`src/rtl/l2_pmem_scheduler.sv`:
```
// rtl/l2_pmem_scheduler.sv - L2-to-pmem scheduler with a one-line write-back buffer
// Optional macro WB_FORWARD_EN: reads hitting the buffered line are served from it.
module l2_pmem_scheduler #(
    parameter int s_offset    = 5,
    parameter int s_line      = 8 * (2 ** s_offset),
    parameter int DRAIN_DELAY = 2
) (
    input  logic              clk,
    input  logic              rst,
    input  logic              l2_read,
    input  logic              l2_write,
    input  logic [31:0]       l2_address,
    input  logic [s_line-1:0] l2_wdata,
    output logic              l2_resp,
    output logic [s_line-1:0] l2_rdata,
    output logic              pmem_read,
    output logic              pmem_write,
    output logic [31:0]       pmem_address,
    output logic [s_line-1:0] pmem_wdata,
    input  logic              pmem_resp,
    input  logic [s_line-1:0] pmem_rdata,
    output logic              wb_valid
);
    localparam logic [31:0] LINE_MASK = ~((32'd1 << s_offset) - 32'd1);
    localparam int CW = $clog2(DRAIN_DELAY + 1) + 1;
    localparam logic [CW-1:0] DELAY = CW'(DRAIN_DELAY);

    typedef enum logic [2:0] {IDLE, WACK, READ, DRAIN, FWD} state_t;

    state_t            state;
    logic [31:0]       wb_addr;
    logic [s_line-1:0] wb_data;
    logic [CW-1:0]     idle_cnt;
    logic [31:0]       req_line;
    logic              hit;
    logic              go_capture;
    logic              go_drain;
    logic              go_read;
    logic              go_fwd;

    assign req_line = l2_address & LINE_MASK;
    assign hit      = wb_valid && (req_line == wb_addr);

    // IDLE decision, in priority order: write capture/conflict, read, idle drain
    always_comb begin
        go_capture = 1'b0;
        go_drain   = 1'b0;
        go_read    = 1'b0;
        go_fwd     = 1'b0;
        if (l2_write) begin
            go_capture = !wb_valid || hit;
            go_drain   = wb_valid && !hit;
        end else if (l2_read) begin
            go_read = !hit;
`ifdef WB_FORWARD_EN
            go_fwd = hit;
`else
            go_drain = hit;
`endif
        end else if (wb_valid) begin
            go_drain = idle_cnt >= DELAY;
        end
    end

    always_ff @(posedge clk) begin
        if (rst) begin
            state        <= IDLE;
            wb_valid     <= 1'b0;
            wb_addr      <= '0;
            wb_data      <= '0;
            idle_cnt     <= '0;
            pmem_read    <= 1'b0;
            pmem_write   <= 1'b0;
            pmem_address <= '0;
            pmem_wdata   <= '0;
        end else begin
            case (state)
                IDLE: begin
                    idle_cnt <= '0;
                    if (go_capture) begin
                        wb_addr  <= req_line;
                        wb_data  <= l2_wdata;
                        wb_valid <= 1'b1;
                        state    <= WACK;
                    end else if (go_drain) begin
                        pmem_write   <= 1'b1;
                        pmem_address <= wb_addr;
                        pmem_wdata   <= wb_data;
                        state        <= DRAIN;
                    end else if (go_read) begin
                        pmem_read    <= 1'b1;
                        pmem_address <= req_line;
                        state        <= READ;
                    end else if (go_fwd) begin
                        state <= FWD;
                    end else if (wb_valid) begin
                        idle_cnt <= idle_cnt + 1'b1;
                    end
                end
                WACK, FWD: state <= IDLE;
                READ: begin
                    if (pmem_resp) begin
                        pmem_read    <= 1'b0;
                        pmem_address <= '0;
                        state        <= IDLE;
                    end
                end
                DRAIN: begin
                    if (pmem_resp) begin
                        pmem_write   <= 1'b0;
                        pmem_address <= '0;
                        pmem_wdata   <= '0;
                        wb_valid     <= 1'b0;
                        state        <= IDLE;
                    end
                end
                default: state <= IDLE;
            endcase
        end
    end

    // Read completion is same-cycle with pmem_resp, so the L2 response is decoded from state
    always_comb begin
        l2_resp  = 1'b0;
        l2_rdata = '0;
        case (state)
            WACK: l2_resp = 1'b1;
            FWD: begin
                l2_resp  = 1'b1;
                l2_rdata = wb_data;
            end
            READ: begin
                if (pmem_resp) begin
                    l2_resp  = 1'b1;
                    l2_rdata = pmem_rdata;
                end
            end
            default: ;
        endcase
    end
endmodule

```
`config.mk`:
```
export PLATFORM = asap7
export DESIGN_NAME = l2_pmem_scheduler
export DESIGN_NICKNAME = d
export VERILOG_FILES = /design/src/rtl/l2_pmem_scheduler.sv
export SDC_FILE = /design/constraint.sdc
export NUM_CORES = 1
export LEC_CHECK = 0
export ABC_AREA = 1
export BUFFER_PORTS_ARGS = -buffer_cell BUFx2_ASAP7_75t_R
export CORE_AREA = 1.2 1.2 36.8 37
export CORNER = TC
export DETAILED_ROUTE_END_ITERATION = 12
export DIE_AREA = 0 0 38 38.2
export GPL_TIMING_DRIVEN = 1
export HOLD_SLACK_MARGIN = 12.0
export PLACE_DENSITY = 0.54
export SLEW_MARGIN = 10
export SYNTH_ARGS = -nofsm -noshare
export SYNTH_HDL_FRONTEND = slang
export SYNTH_SLANG_ARGS = --single-unit
```
`constraint.sdc`:
```
# times in ps, capacitances in fF
create_clock -name clk -period 490 [get_ports clk]
set_input_delay 122.5 -clock clk [delete_from_list [all_inputs] [get_ports clk]]
set_output_delay 122.5 -clock clk [all_outputs]
set_load 1 [all_outputs]
```
=== Word level (Yosys, flattened, before mapping) ===
Index checks and enable logic that the tools add are counted.

* $add $sub $neg: 1
* Order comparisons: 1
* Equal/unequal tests: 15
* Muxes and demuxes: 38
* Reductions and logical operators: 17

{| class="wikitable"
|+ Operators by type and width
! kind !! number
|-
| $mux 256 || 4
|-
| $pmux 256 s2 || 2
|-
| $mux 32 || 4
|-
| $pmux 32 s2 || 1
|-
| $eq 27x27->1 || 1
|-
| $mux 3 || 8
|-
| $mux 1 || 14
|-
| $ne 2x2->1 const B || 7
|-
| $pmux 1 s2 || 4
|-
| $reduce_and 4->1 || 2
|-
| $eq 3x2->1 const B || 2
|-
| $pmux 3 s2 || 1
|-
| $reduce_bool 2->1 || 3
|-
| $reduce_and 5->1 || 1
|-
| $ne 4x4->1 const B || 1
|-
| $reduce_and 2->1 || 2
|-
| $reduce_or 2->1 || 2
|-
| $add 3x1->3 const B || 1
|-
| $eq 3x1->1 const B || 1
|-
| $eq 3x3->1 const B || 1
|-
| $ge 3x2->1 const B || 1
|-
| $logic_not 3->1 || 1
|-
| $ne 3x3->1 const B || 1
|-
| $reduce_and 3->1 || 1
|-
| 4 further kinds || 6
|}

* Bits in registers: 580
* Input port bits: 549
* Output and inout bits: 548
* Logic and storage cells: 81

=== Longest topological paths before layout ===
Gate-level depths: netlist (run 1).

* Word-level depth: 9
* Mapped depth: 13
* Depth with buffers taken out: 12

=== Least setup slack after synthesis (run 1) ===
Ideal clock, no wire load.

* Kind: input port to flip-flop
* Start: in l2_address[7]
* End: reg pmem_wdata[100]
* Library setup time: 21.5 ps
* Arrival: 396.7 ps
* Data required time: 468.5 ps
* Path slack: 71.8 ps
* Stages: 13
* Buffers on the path: 2
* Cells stage by stage: XOR2x2 NAND2x1 NOR2x1 NAND2x1 NOR2x1 AOI21x1 NOR2x2 NOR2x2 NAND2x1 BUFx2 BUFx2 OR2x2 AOI21x1

* Word-level cells in the longest chain between the ends: 7
* Elaborated cells between the ends (all ways): 11
* Those cells by class: 3 x eq/ne; 3 x mux; 5 x reduce/logical

{| class="wikitable"
|+ RTL lines
! item !! RTL line !! source
|-
| start, declared || 12 || <nowiki>input logic [31:0] l2_address,</nowiki>
|-
| $eq 27x27->1 * || 42 || <nowiki>assign hit = wb_valid && (req_line == wb_addr);</nowiki>
|-
| $logic_and 1x1->1 * || 42 ||
|-
| $logic_not 1->1 || 52 || <nowiki>go_drain = wb_valid && !hit;</nowiki>
|-
| $logic_and 1x1->1 || 52 ||
|-
| $mux 1 || 50 || <nowiki>if (l2_write) begin</nowiki>
|-
| $ne 2x2->1 (no line) || -- ||
|-
| $reduce_and 4->1 (no line) * || -- ||
|-
| end signal, assigned || 88 || <nowiki>pmem_wdata <= wb_data;</nowiki>
|-
| end, declared || 19 || <nowiki>output logic [s_line-1:0] pmem_wdata,</nowiki>
|}

Every way passes the cells marked *; elsewhere a longest branch is shown, timed or not.
A chain may end at the register's enable or synchronous reset.

=== Worst setup path after layout (run 1) ===
* Start: in pmem_resp
* End: out l2_rdata[202]

* Word-level cells in the longest chain between the ends: 2

{| class="wikitable"
|+ RTL lines
! item !! RTL line !! source
|-
| start, declared || 20 || <nowiki>input logic pmem_resp,</nowiki>
|-
| $mux 256 || 133 || <nowiki>if (pmem_resp) begin</nowiki>
|-
| $pmux 256 s2 || 126 || <nowiki>case (state)</nowiki>
|-
| end, declared || 15 || <nowiki>output logic [s_line-1:0] l2_rdata,</nowiki>
|}

Every way passes these cells.

==> reports/results.ini, run 1 <==
[status]
status = complete, no violations

[layout]
antenna_cells = 0
nFillCells = 6563
syn2layout_area_growth_pct = 25.1
final_nets = 4585
drive_above_1_share_pct = 44.5
fin_util_pct = 39.2

[route]
vias_per_cell = 6.99
num_vias = 30700
first_iter_violations = 596
firstDrtPassIters = 4
wl_per_cell_microns = 3.33
ant_nets = 0
routed_wl_microns = 14600
drc_errors = 0

[synthesis]
synth_area_leaders = DFFHQNx1, AOI21x1, NAND2x1, OA21x2, AND3x1
async_flop_share_pct = 0
syn_inst = 3071
synth_common_cells = DFFHQNx1, AOI21x1, INVx1
yosys_warnings = 1
syn_area_sq_um = 397
ys_seq_elements = 573
synth_top_area_share_pct = 42.1
yosysUniqueCellTypes = 23
synth_ff_type = DFFHQNx1
yosysSeqAreaShare_pct = 42.1
yosys.cell_count.top_type = DFFHQNx1
synth.largest_area_cell = DFFHQNx1
syn_area_per_cell_sq_um = 0.129

[worst_hold_path]
min_path_type = in -> reg

[placed_design]
io_buffers = 1086
gp_congestion = 0.608
dpl.hpwl_microns = 11900

[sta]
setup_viol = 0
slew-limit-headroom_pct = 36.5
tightest_slew_ps = 203
slew_violations = 0
skew_ps = 11.1
period_share_pct = 97.4
finalHoldViolCount = 0
rsz0062_at_grt = no
max_freq_mhz = 2100
post-route-min-period_ps = 477
finalSetupTns_ps = 0

[clock_network]
clk_pin_slew_ps = 26
clockBufferDepth = 3
cts_root_buffer = BUFx8
cts_tree = built
clk_latency_ps = 100
clkSinkCount = 573
cts_max_level = 2
numCtsBuffers = 35
hold_buffers = 0

[power]
leakage_uw = 0.476
peakVddDrop_mv = 3.03
power.density_nw_per_um2 = 7670

[global_route]
grt_max_degree = 87
grt_pass1_wl_microns = 19900
grtUsageTotal_pct = 11.6
grt_pass1_vias = 27600
overflow = 0

[critical_path]
critPathLaunchType = primary input
cp.required_ps = 368
critPathArrivalTime_ps = 355
crit_type = in -> out
slowest_stage = AND3x4
cp_cell_sequence = BUFx2 > INVx2 > NOR2x1 > BUFx6f > BUFx12f > AND3x4 > BUFx2
worst_setup_path_end_kind = primary output
cpPeakStageDelay_ps = 57
cp_common_cell = BUFx2
path_max_fanout = 66

[floorplanning]
die_h_microns = 38.2
die-width_microns = 38
row_count = 132
core_region_area_sq_um = 1270
start_util_pct = 31.3
ios = 1097
dieArea_sq_um = 1450

[flow_run]
maxCapViolations = 0

==> cell usage in the layout (no fill, tap or decap), drive strengths merged <==
master,n
AND2,6
OAI21,129
OA211,1
NOR2,84
OAI22,1
OA21,240
XOR2,28
TIELO,5
OR2,256
NOR3,1
AOI21,545
NAND2,306
CKINVDC,5
NAND3,31
INV,331
XNOR2,12
BUF,1246
DFFHQN,573
AND3,258
AO21,5
==> stage by stage <==
stage / cells / hold WS, ps / total power [uW] / setup WS (ps) / cell area (sq um)
detailed placement: 4327 / 52.6 / 2700 / 1.12 / 480
floorplan: 3075 / 50.8 / 2430 / 71.8 / 397
global route: 4394 / 30.5 / 3920 / 1.67 / 497
finish: 4394 / 38.4 / 3810 / 12.9 / 497
CTS: 4392 / 32.7 / 3830 / 3.99 / 496
global placement: 4327 / 52.0 / 2700 / 2.12 / 480
==> worst paths after layout <==
check                      from        endpoint  slack, ps  cells after the start
setup / recovery      pmem_resp   l2_rdata[202]         13                      7
hold / removal    l2_wdata[187]    wb_data[187]         38                      3
hold reg to reg    wb_data[189]    wb_data[189]         52                      1
setup reg to reg       state[0]  pmem_wdata[38]         66                     10
==> report_power, final <==
group | switching (uW) | internal [uW]
Combinational | 530 | 422
Sequential | 90.2 | 1610
Clock | 539 | 621
==> metal layers <==
layer | global-route usage (%) | wire [microns]
M7 | 0 | 0
M6 | 0 | 0
M5 | 8.34 | 1800
M4 | 7.66 | 2100
M3 | 19.8 | 5810
M2 | 22.4 | 4920
==> worst max-delay path, delay by kind of cell <==
kind                   cells  cell delay (ps)
buffers and inverters      5              109
AND/OR/NAND/NOR            2               73
==> final cells by class <==
class                   count  area [sq um]  area share, %
clock buffers              54          14.2           2.86
clock inverters            10          2.19          0.440
inverters                 326          14.4           2.89
multi-input cells        1903           195           39.3
flip-flops and latches    573           167           33.7
well taps                 331          9.65           1.94
tie cells                   5         0.219         0.0440
repair buffers           1192          93.6           18.8
==> state kept, by name (all words and copies together) (netlist names) <==
name,count
pmem_wdata,256
wb_data,256
pmem_address,27
wb_addr,27
idle_cnt,2
state,2
pmem_read,1
pmem_write,1
wb_valid,1
==> timing repair <==
| action | in CTS | in global routing |
|---|---|---|
| resized for setup | 2 | 8 |
| setup buffers | 1 | 2 |
| setup endpoints to repair | 35 | 82 |
| pin swaps | 2 | 4 |
| cloned | 0 | 0 |
==> logic make-up after synthesis <==
| group | share of synthesized area (%) |
|---|---|
| simple gates | 21.4 |
| other cells | 0.0110 |
| flops | 42.1 |
| compound gates | 26.2 |
| xor+xnor | 1.62 |
| buf+inv | 8.70 |
Power figures use the tool's default switching activity.
==> run 2: changes to the inputs <==
--- a/config.mk
+++ b/config.mk
@@ -5,15 +5,14 @@
 export SDC_FILE = /design/constraint.sdc
 export NUM_CORES = 1
 export LEC_CHECK = 0
-export ABC_AREA = 1
 export BUFFER_PORTS_ARGS = -buffer_cell BUFx2_ASAP7_75t_R
-export CORE_AREA = 1.2 1.2 36.8 37
+export CORE_AREA = 1.2 1.2 35.9 36.1
 export CORNER = TC
 export DETAILED_ROUTE_END_ITERATION = 12
-export DIE_AREA = 0 0 38 38.2
+export DIE_AREA = 0 0 37.1 37.3
 export GPL_TIMING_DRIVEN = 1
 export HOLD_SLACK_MARGIN = 12.0
-export PLACE_DENSITY = 0.54
+export PLACE_DENSITY = 0.59
 export SLEW_MARGIN = 10
 export SYNTH_ARGS = -nofsm -noshare
 export SYNTH_HDL_FRONTEND = slang
==> run 2 against run 1 <==
Maximum frequency grew 1.6%. Synthesized cell count rose by 9.0%. Core utilization up 3.8 points. Combinational power shrank 4.6%. Critical endpoint is now l2_rdata[38]. Die area shrank 4.7%. First-iteration DRC count up 39%. Global-route usage is 1.6 points higher.
==> reports/results.ini, run 2 <==
[global_route]
grtUsageTotal_pct = 13.2  ; +1.6 points
grt_pass1_wl_microns = 21900  ; +10%
grt_max_degree = 116  ; +33%
grt_pass1_vias = 31100  ; +13%
overflow = 0  ; unchanged

[sta]
worst_hold_slack_ps = 40.8  ; +2.37 ps
setup_viol = 0  ; unchanged
tightest_slew_ps = 285  ; +82.3 ps
slew_violations = 0  ; unchanged
period_share_pct = 95.9  ; -1.5 points
post-route-min-period_ps = 470  ; -7.39 ps
finalSetupTns_ps = 0  ; unchanged
skew_ps = 13.3  ; +2.17 ps
rsz0062_at_grt = yes
max_freq_mhz = 2130  ; +1.6%
slew-limit-headroom_pct = 10.8  ; -26 points
worst_slack_ps = 20.3  ; +7.39 ps
finalHoldViolCount = 0  ; unchanged

[synthesis]
syn_inst = 3346  ; +9.0%
yosys.cell_count.top_type = INVx1
yosys_warnings = 1  ; unchanged
synth_ff_type = DFFHQNx1
synth_comb_area_leader = compound AO/OA/AOI/OAI gates
synth.largest_area_cell = DFFHQNx1
synth_common_cells = INVx1, DFFHQNx1, BUFx2
yosysUniqueCellTypes = 28  ; +22%
ys_seq_elements = 573  ; unchanged
synth_top_area_share_pct = 39.5  ; -2.6 points
synth_adder_area_share_pct = 0  ; unchanged
syn_area_per_cell_sq_um = 0.126  ; -2.1%
yosysSeqAreaShare_pct = 39.5  ; -2.6 points
async_flop_share_pct = 0  ; unchanged
syn_area_sq_um = 423  ; +6.6%
synth-compound-area-share_pct = 34.1  ; +7.9 points
synth_xor_area_share_pct = 1.48  ; -0.14 points
synth_area_leaders = DFFHQNx1, AOI211x1, OA211x2, OA21x2, BUFx2
yosys.area_share.simple_pct = 12.7  ; -8.7 points

[clock_network]
clockBufferDepth = 3  ; unchanged
hold_buffers = 0  ; unchanged
clk_latency_ps = 100  ; about the same
numCtsBuffers = 35  ; unchanged
cts_tree = built
clk_pin_slew_ps = 17  ; -9 ps
cts_max_level = 2  ; unchanged
cts_root_buffer = BUFx8
clkSinkCount = 573  ; unchanged

[worst_hold_path]
hold_start = rst
whs_path_depth = 2  ; -1
min_path_type = in -> reg
min_to = wb_valid

[critical_path]
cpPeakStageDelay_ps = 57  ; about the same
r2r-start = wb_addr[23]
path_delay_family = buffers and inverters
cp_cell_sequence = INVx2 > AND3x2 > BUFx12f > BUFx6f > AND2x2 > BUFx2
ff2ff_setup_slack_ps = 62  ; -5 ps
r2r_end = wb_data[98]
path_max_fanout = 58  ; -12%
critPathLaunchType = flip-flop
ff2ff_path_depth = 7  ; -3
crit_start = state[1]
worst_setup_path_end_kind = primary output
crit_type = reg -> out
path_buf_inv = 4  ; -1
slowest_stage = DFFHQNx1
critPathArrivalTime_ps = 347  ; -7 ps
cp.required_ps = 368  ; about the same

[layout]
reg_top3 = pmem_wdata x256, wb_data x256
multiInputGateArea_sq_um = 204  ; +4.7%
final_nets = 4761  ; +3.8%
nFillCells = 6202  ; -5.5%
regArea_sq_um = 167  ; about the same
drive_above_1_share_pct = 51.5  ; +7.0 points
antenna_cells = 0  ; unchanged
layout_common_cells = BUFx2, INVx1, DFFHQNx1
final_common_cell = BUFx2
syn2layout_area_growth_pct = 21.6

[route]
num_vias = 34900  ; +14%
firstDrtPassIters = 4  ; unchanged
routed_wl_microns = 16000  ; +9.4%
ant_nets = 0  ; unchanged
first_iter_violations = 826  ; +39%
drc_errors = 0  ; unchanged
vias_per_cell = 7.67  ; +9.6%
wl_per_cell_microns = 3.51  ; +5.5%

[power]
peakVddDrop_mv = 2.99  ; -1.3%
total_power_uw = 3670  ; -3.8%
power.density_nw_per_um2 = 7130  ; -7.1%
leakage_uw = 0.498  ; +4.6%

[floorplanning]
start_util_pct = 35.4  ; +4.0 points
die_h_microns = 37.3  ; -2.4%
dieArea_sq_um = 1380  ; -4.7%
ios = 1097  ; unchanged
core_region_area_sq_um = 1200  ; -5.5%
row_count = 128  ; -3.0%
die-width_microns = 37.1  ; -2.4%

[placed_design]
place_ws_ps = 14.6  ; +13.5 ps
gp_congestion = 0.635  ; +4.5%
io_buffers = 1086  ; unchanged
dpl.hpwl_microns = 12500  ; +4.3%

[status]
status = complete, no violations

[flow_run]
maxCapViolations = 0  ; unchanged

-- run 2: cell count changes in the layout (fill, tap and decap cells not counted), moves of 255 or more --
cell	before	now
OR2x2	256	1
AOI211x1	0	257
AOI21x1	545	2
AO21x1	5	292
OA211x2	1	312
NAND2x1	305	5
-- run 2: worst max path at each step --
stage / end / slack, ps / cells after the start
after detailed placement: wb_data[143] / 15 / 9
final: l2_rdata[38] / 20 / 6
after global placement: wb_data[143] / 13 / 9
after global routing: l2_rdata[198] / -4 / 6
after floorplan: pmem_address[11] / 72 / 8
after CTS: l2_rdata[161] / 4 / 6
-- run 2: repair_timing --
action	in CTS	in global routing
gates resized for setup	0	10
setup endpoints to repair	0	118
setup buffers	0	0
-- run 2: cell families (layout without fill, tap and decap cells) --
kind of cell	after synthesis	after routing
AOI/OAI and AO/OA	1183	1183
xor gates and xnor gates	39	39
buffers and inverters	941	1828
DFF	573	573
other	1	5
and+or+nand+nor	609	609
-- run 2: metal layers --
| metal | track usage [%] | vias to the layer above | wire length, microns |
|---|---|---|---|
| M7 | 0 | - | 7 |
| M6 | 0 | 4 | 0 |
| M3 | 24.0 | 2325 | 6860 |
| M2 | 25.1 | 18800 | 5150 |
| M1 | - | 13100 | - |
| M5 | 9.84 | 2 | 2010 |
| M4 | 6.90 | 780 | 1970 |
-- run 2: per-stage QoR --
step                instances  utilization (%)  instance area [sq um]
floorplan                3350                -                    423
CTS                      4558             43.0                    514
global route             4558             43.0                    514
detailed placement       4496             41.7                    498
finish                   4558             43.0                    514
global placement         4496             41.7                    498
-- run 2: cell type report --
class | count | share of cell area (%)
well taps | 321 | 1.82
tie cells | 5 | 0.0425
clock inverters | 9 | 0.298
clock buffers | 53 | 2.71
repair buffers | 1190 | 18.0
flip-flops and latches | 573 | 32.5
multi-input cells | 1831 | 39.7
inverters | 576 | 4.91
-- run 2: power by group --
| group | total (uW) | switching (uW) | internal [uW] |
|---|---|---|---|
| Combinational | 909 | 460 | 449 |
| Sequential | 1610 | 43.1 | 1570 |
| Clock | 1150 | 539 | 608 |
==> run 3: changes to the inputs <==
==> constraint.sdc (replaced) <==
# times in ps, capacitances in fF
create_clock -name clk -period 440 [get_ports clk]
set_input_delay 110 -clock clk [delete_from_list [all_inputs] [get_ports clk]]
set_output_delay 110 -clock clk [all_outputs]
set_load 1 [all_outputs]
==> run 3 against run 2 <==
The run now ends with negative setup slack unresolved. Flip-flop and latch count unchanged. Die area unchanged. First-iteration DRC count up 3.9%.
==> reports/results.ini, run 3 (synthesis gave the netlist of run 2 again) <==
[status]
status = finished with violations
violations = negative setup slack

[floorplanning]
dieArea_sq_um = 1380  ; unchanged
row_count = 128  ; unchanged
die_h_microns = 37.3  ; unchanged
start_util_pct = 35.4  ; unchanged
ios = 1097  ; unchanged
die-width_microns = 37.1  ; unchanged
core_region_area_sq_um = 1200  ; unchanged

[route]
routed_wl_microns = 16300  ; +1.8%
first_iter_violations = 858  ; +3.9%
num_vias = 35900  ; +2.7%
vias_per_cell = 7.71  ; +0.58%
wl_per_cell_microns = 3.50  ; -0.33%
ant_nets = 0  ; unchanged
drc_errors = 0  ; unchanged
firstDrtPassIters = 4  ; unchanged

[sta]
slew_violations = 0  ; unchanged
worst_hold_slack_ps = 27.2  ; -13.6 ps
post-route-min-period_ps = 445
max_freq_mhz = 2250
tightest_slew_ps = 167  ; -119 ps
skew_ps = 13.4  ; +0.170 ps
slew-limit-headroom_pct = 47.9  ; +37 points
rsz0062_at_grt = yes
setup_viol = 68  ; +68
period_share_pct = 101
finalHoldViolCount = 0  ; unchanged
worst_slack_ps = -5.02  ; -25.3 ps

[critical_path]
worst_setup_path_end_kind = primary output
path_max_fanout = 8  ; -86%
critPathArrivalTime_ps = 335  ; -12 ps
critPathLaunchType = flip-flop
cp.required_ps = 330  ; -37 ps
crit_type = reg -> out

[layout]
reg_top3 = pmem_wdata x256, wb_data x256
drive_above_1_share_pct = 52.6  ; +1.1 points
syn2layout_area_growth_pct = 27.4
antenna_cells = 0  ; unchanged
multiInputGateArea_sq_um = 209  ; +2.4%
final_common_cell = BUFx2
nFillCells = 6155  ; -0.76%
layout_common_cells = BUFx2, INVx1, DFFHQNx1
final_nets = 4858  ; +2.0%
regArea_sq_um = 167  ; unchanged

[clock_network]
cts_tree = built
numCtsBuffers = 35  ; unchanged
clkSinkCount = 573  ; unchanged
clockBufferDepth = 3  ; unchanged
cts_root_buffer = BUFx8
cts_max_level = 2  ; unchanged
clk_latency_ps = 102  ; +2 ps
hold_buffers = 0  ; unchanged
clk_pin_slew_ps = 17  ; about the same

[worst_hold_path]
min_path_type = in -> reg

[global_route]
grtUsageTotal_pct = 13.4  ; +0.15 points
overflow = 0  ; unchanged
use_m2_pct = 25.2  ; +0.14 points
gr-max-usage-layer = M2
grt_pass1_wl_microns = 22200  ; +1.0%
grt_max_degree = 80  ; -31%
grt_pass1_vias = 31700  ; +1.8%
globalRoutem4Util_pct = 6.97  ; +0.071 points
grtUsagem3_pct = 24.6  ; +0.55 points

[flow_run]
maxCapViolations = 0  ; unchanged

[power]
peakVddDrop_mv = 3.78  ; +26%
power.density_nw_per_um2 = 7660  ; +7.5%
leakage_uw = 0.556  ; +12%
total_power_uw = 4130  ; +13%

[placed_design]
io_buffers = 1086  ; unchanged
gp_congestion = 0.633  ; -0.28%
dpl.hpwl_microns = 12700  ; +1.6%

[run 3: changes by cell type in the layout (fill, tap and decap cells not counted), moves of 2 or more]
cell	before	now
BUFx3	44	99
BUFx24	3	7
BUFx6f	53	141
BUFx16f	33	36
BUFx10	8	17
AND2x4	4	89
BUFx12f	1	13
CKINVDCx16	2	0
BUFx2	1087	1016
AND2x2	254	169
BUFx4f	9	6
[run 3: power by group]
| part | leakage (uW) | switching [uW] | total [uW] | internal (uW) |
|---|---|---|---|---|
| sequential | 0.128 | 48.5 | 1790 | 1750 |
| combinational | 0.407 | 535 | 1100 | 569 |
| clock | 0.0217 | 585 | 1230 | 645 |
| total | 0.556 | 1170 | 4130 | 2960 |
[run 3: area by class of cell]
| class | instances | area share, % |
|---|---|---|
| Clock buffer | 54 | 2.50 |
| Sequential cell | 573 | 31.0 |
| Tap cell | 321 | 1.74 |
| Multi-Input combinational cell | 1831 | 38.9 |
| Tie cell | 5 | 0.0406 |
| Inverter | 576 | 4.69 |
| Timing Repair Buffer | 1287 | 21.0 |
| Clock inverter | 8 | 0.192 |
[run 3: timing repair]
item,4_1_cts,5_1_grt
endpoints found under the setup margin,247,252
gates cloned,12,2
pin swaps,31,30
gates resized for setup,171,114
setup buffers,10,0
[run 3: routing by layer]
layer  part of all wire [%]  wire (microns)
M2                       32            5280
M4                       12            1970
M5                       12            2010
M7                        0               0
M6                        0               0
M3                       43            7020
[run 3: metrics by stage]
step	std cells	setup slack [ps]	util (%)	TNS [ps]	cell area, sq um
final	4655	-5.02	45.0	-110	539
after floorplan	3350	34.2	-	0	423
after global routing	4655	-24.3	45.0	-4185	539
after CTS	4653	-9.03	44.6	-887	533
after detailed placement	4569	-9.07	42.5	-1336	509
after global placement	4569	-10.4	42.5	-937	509
[run 3: final timing paths]
check / startpoint / endpoint / slack, ps / cells past startpoint
worst min register to register: idle_cnt[0] / idle_cnt[1] / 71 / 2
worst min-delay path: rst / wb_valid / 27 / 2
worst max register to register: wb_addr[24] / pmem_wdata[31] / 39 / 9
worst max-delay path: state[1] / l2_rdata[123] / -5 / 8
[run 3: critical path, stage by stage, from the launching register on]
cell	delay (ps)
DFFHQNx1	58
INVx2	12
AND3x1	27
BUFx6f	22
BUFx12f	25
BUFx12f	20
BUFx12f	21
AND2x2	20
BUFx3	18
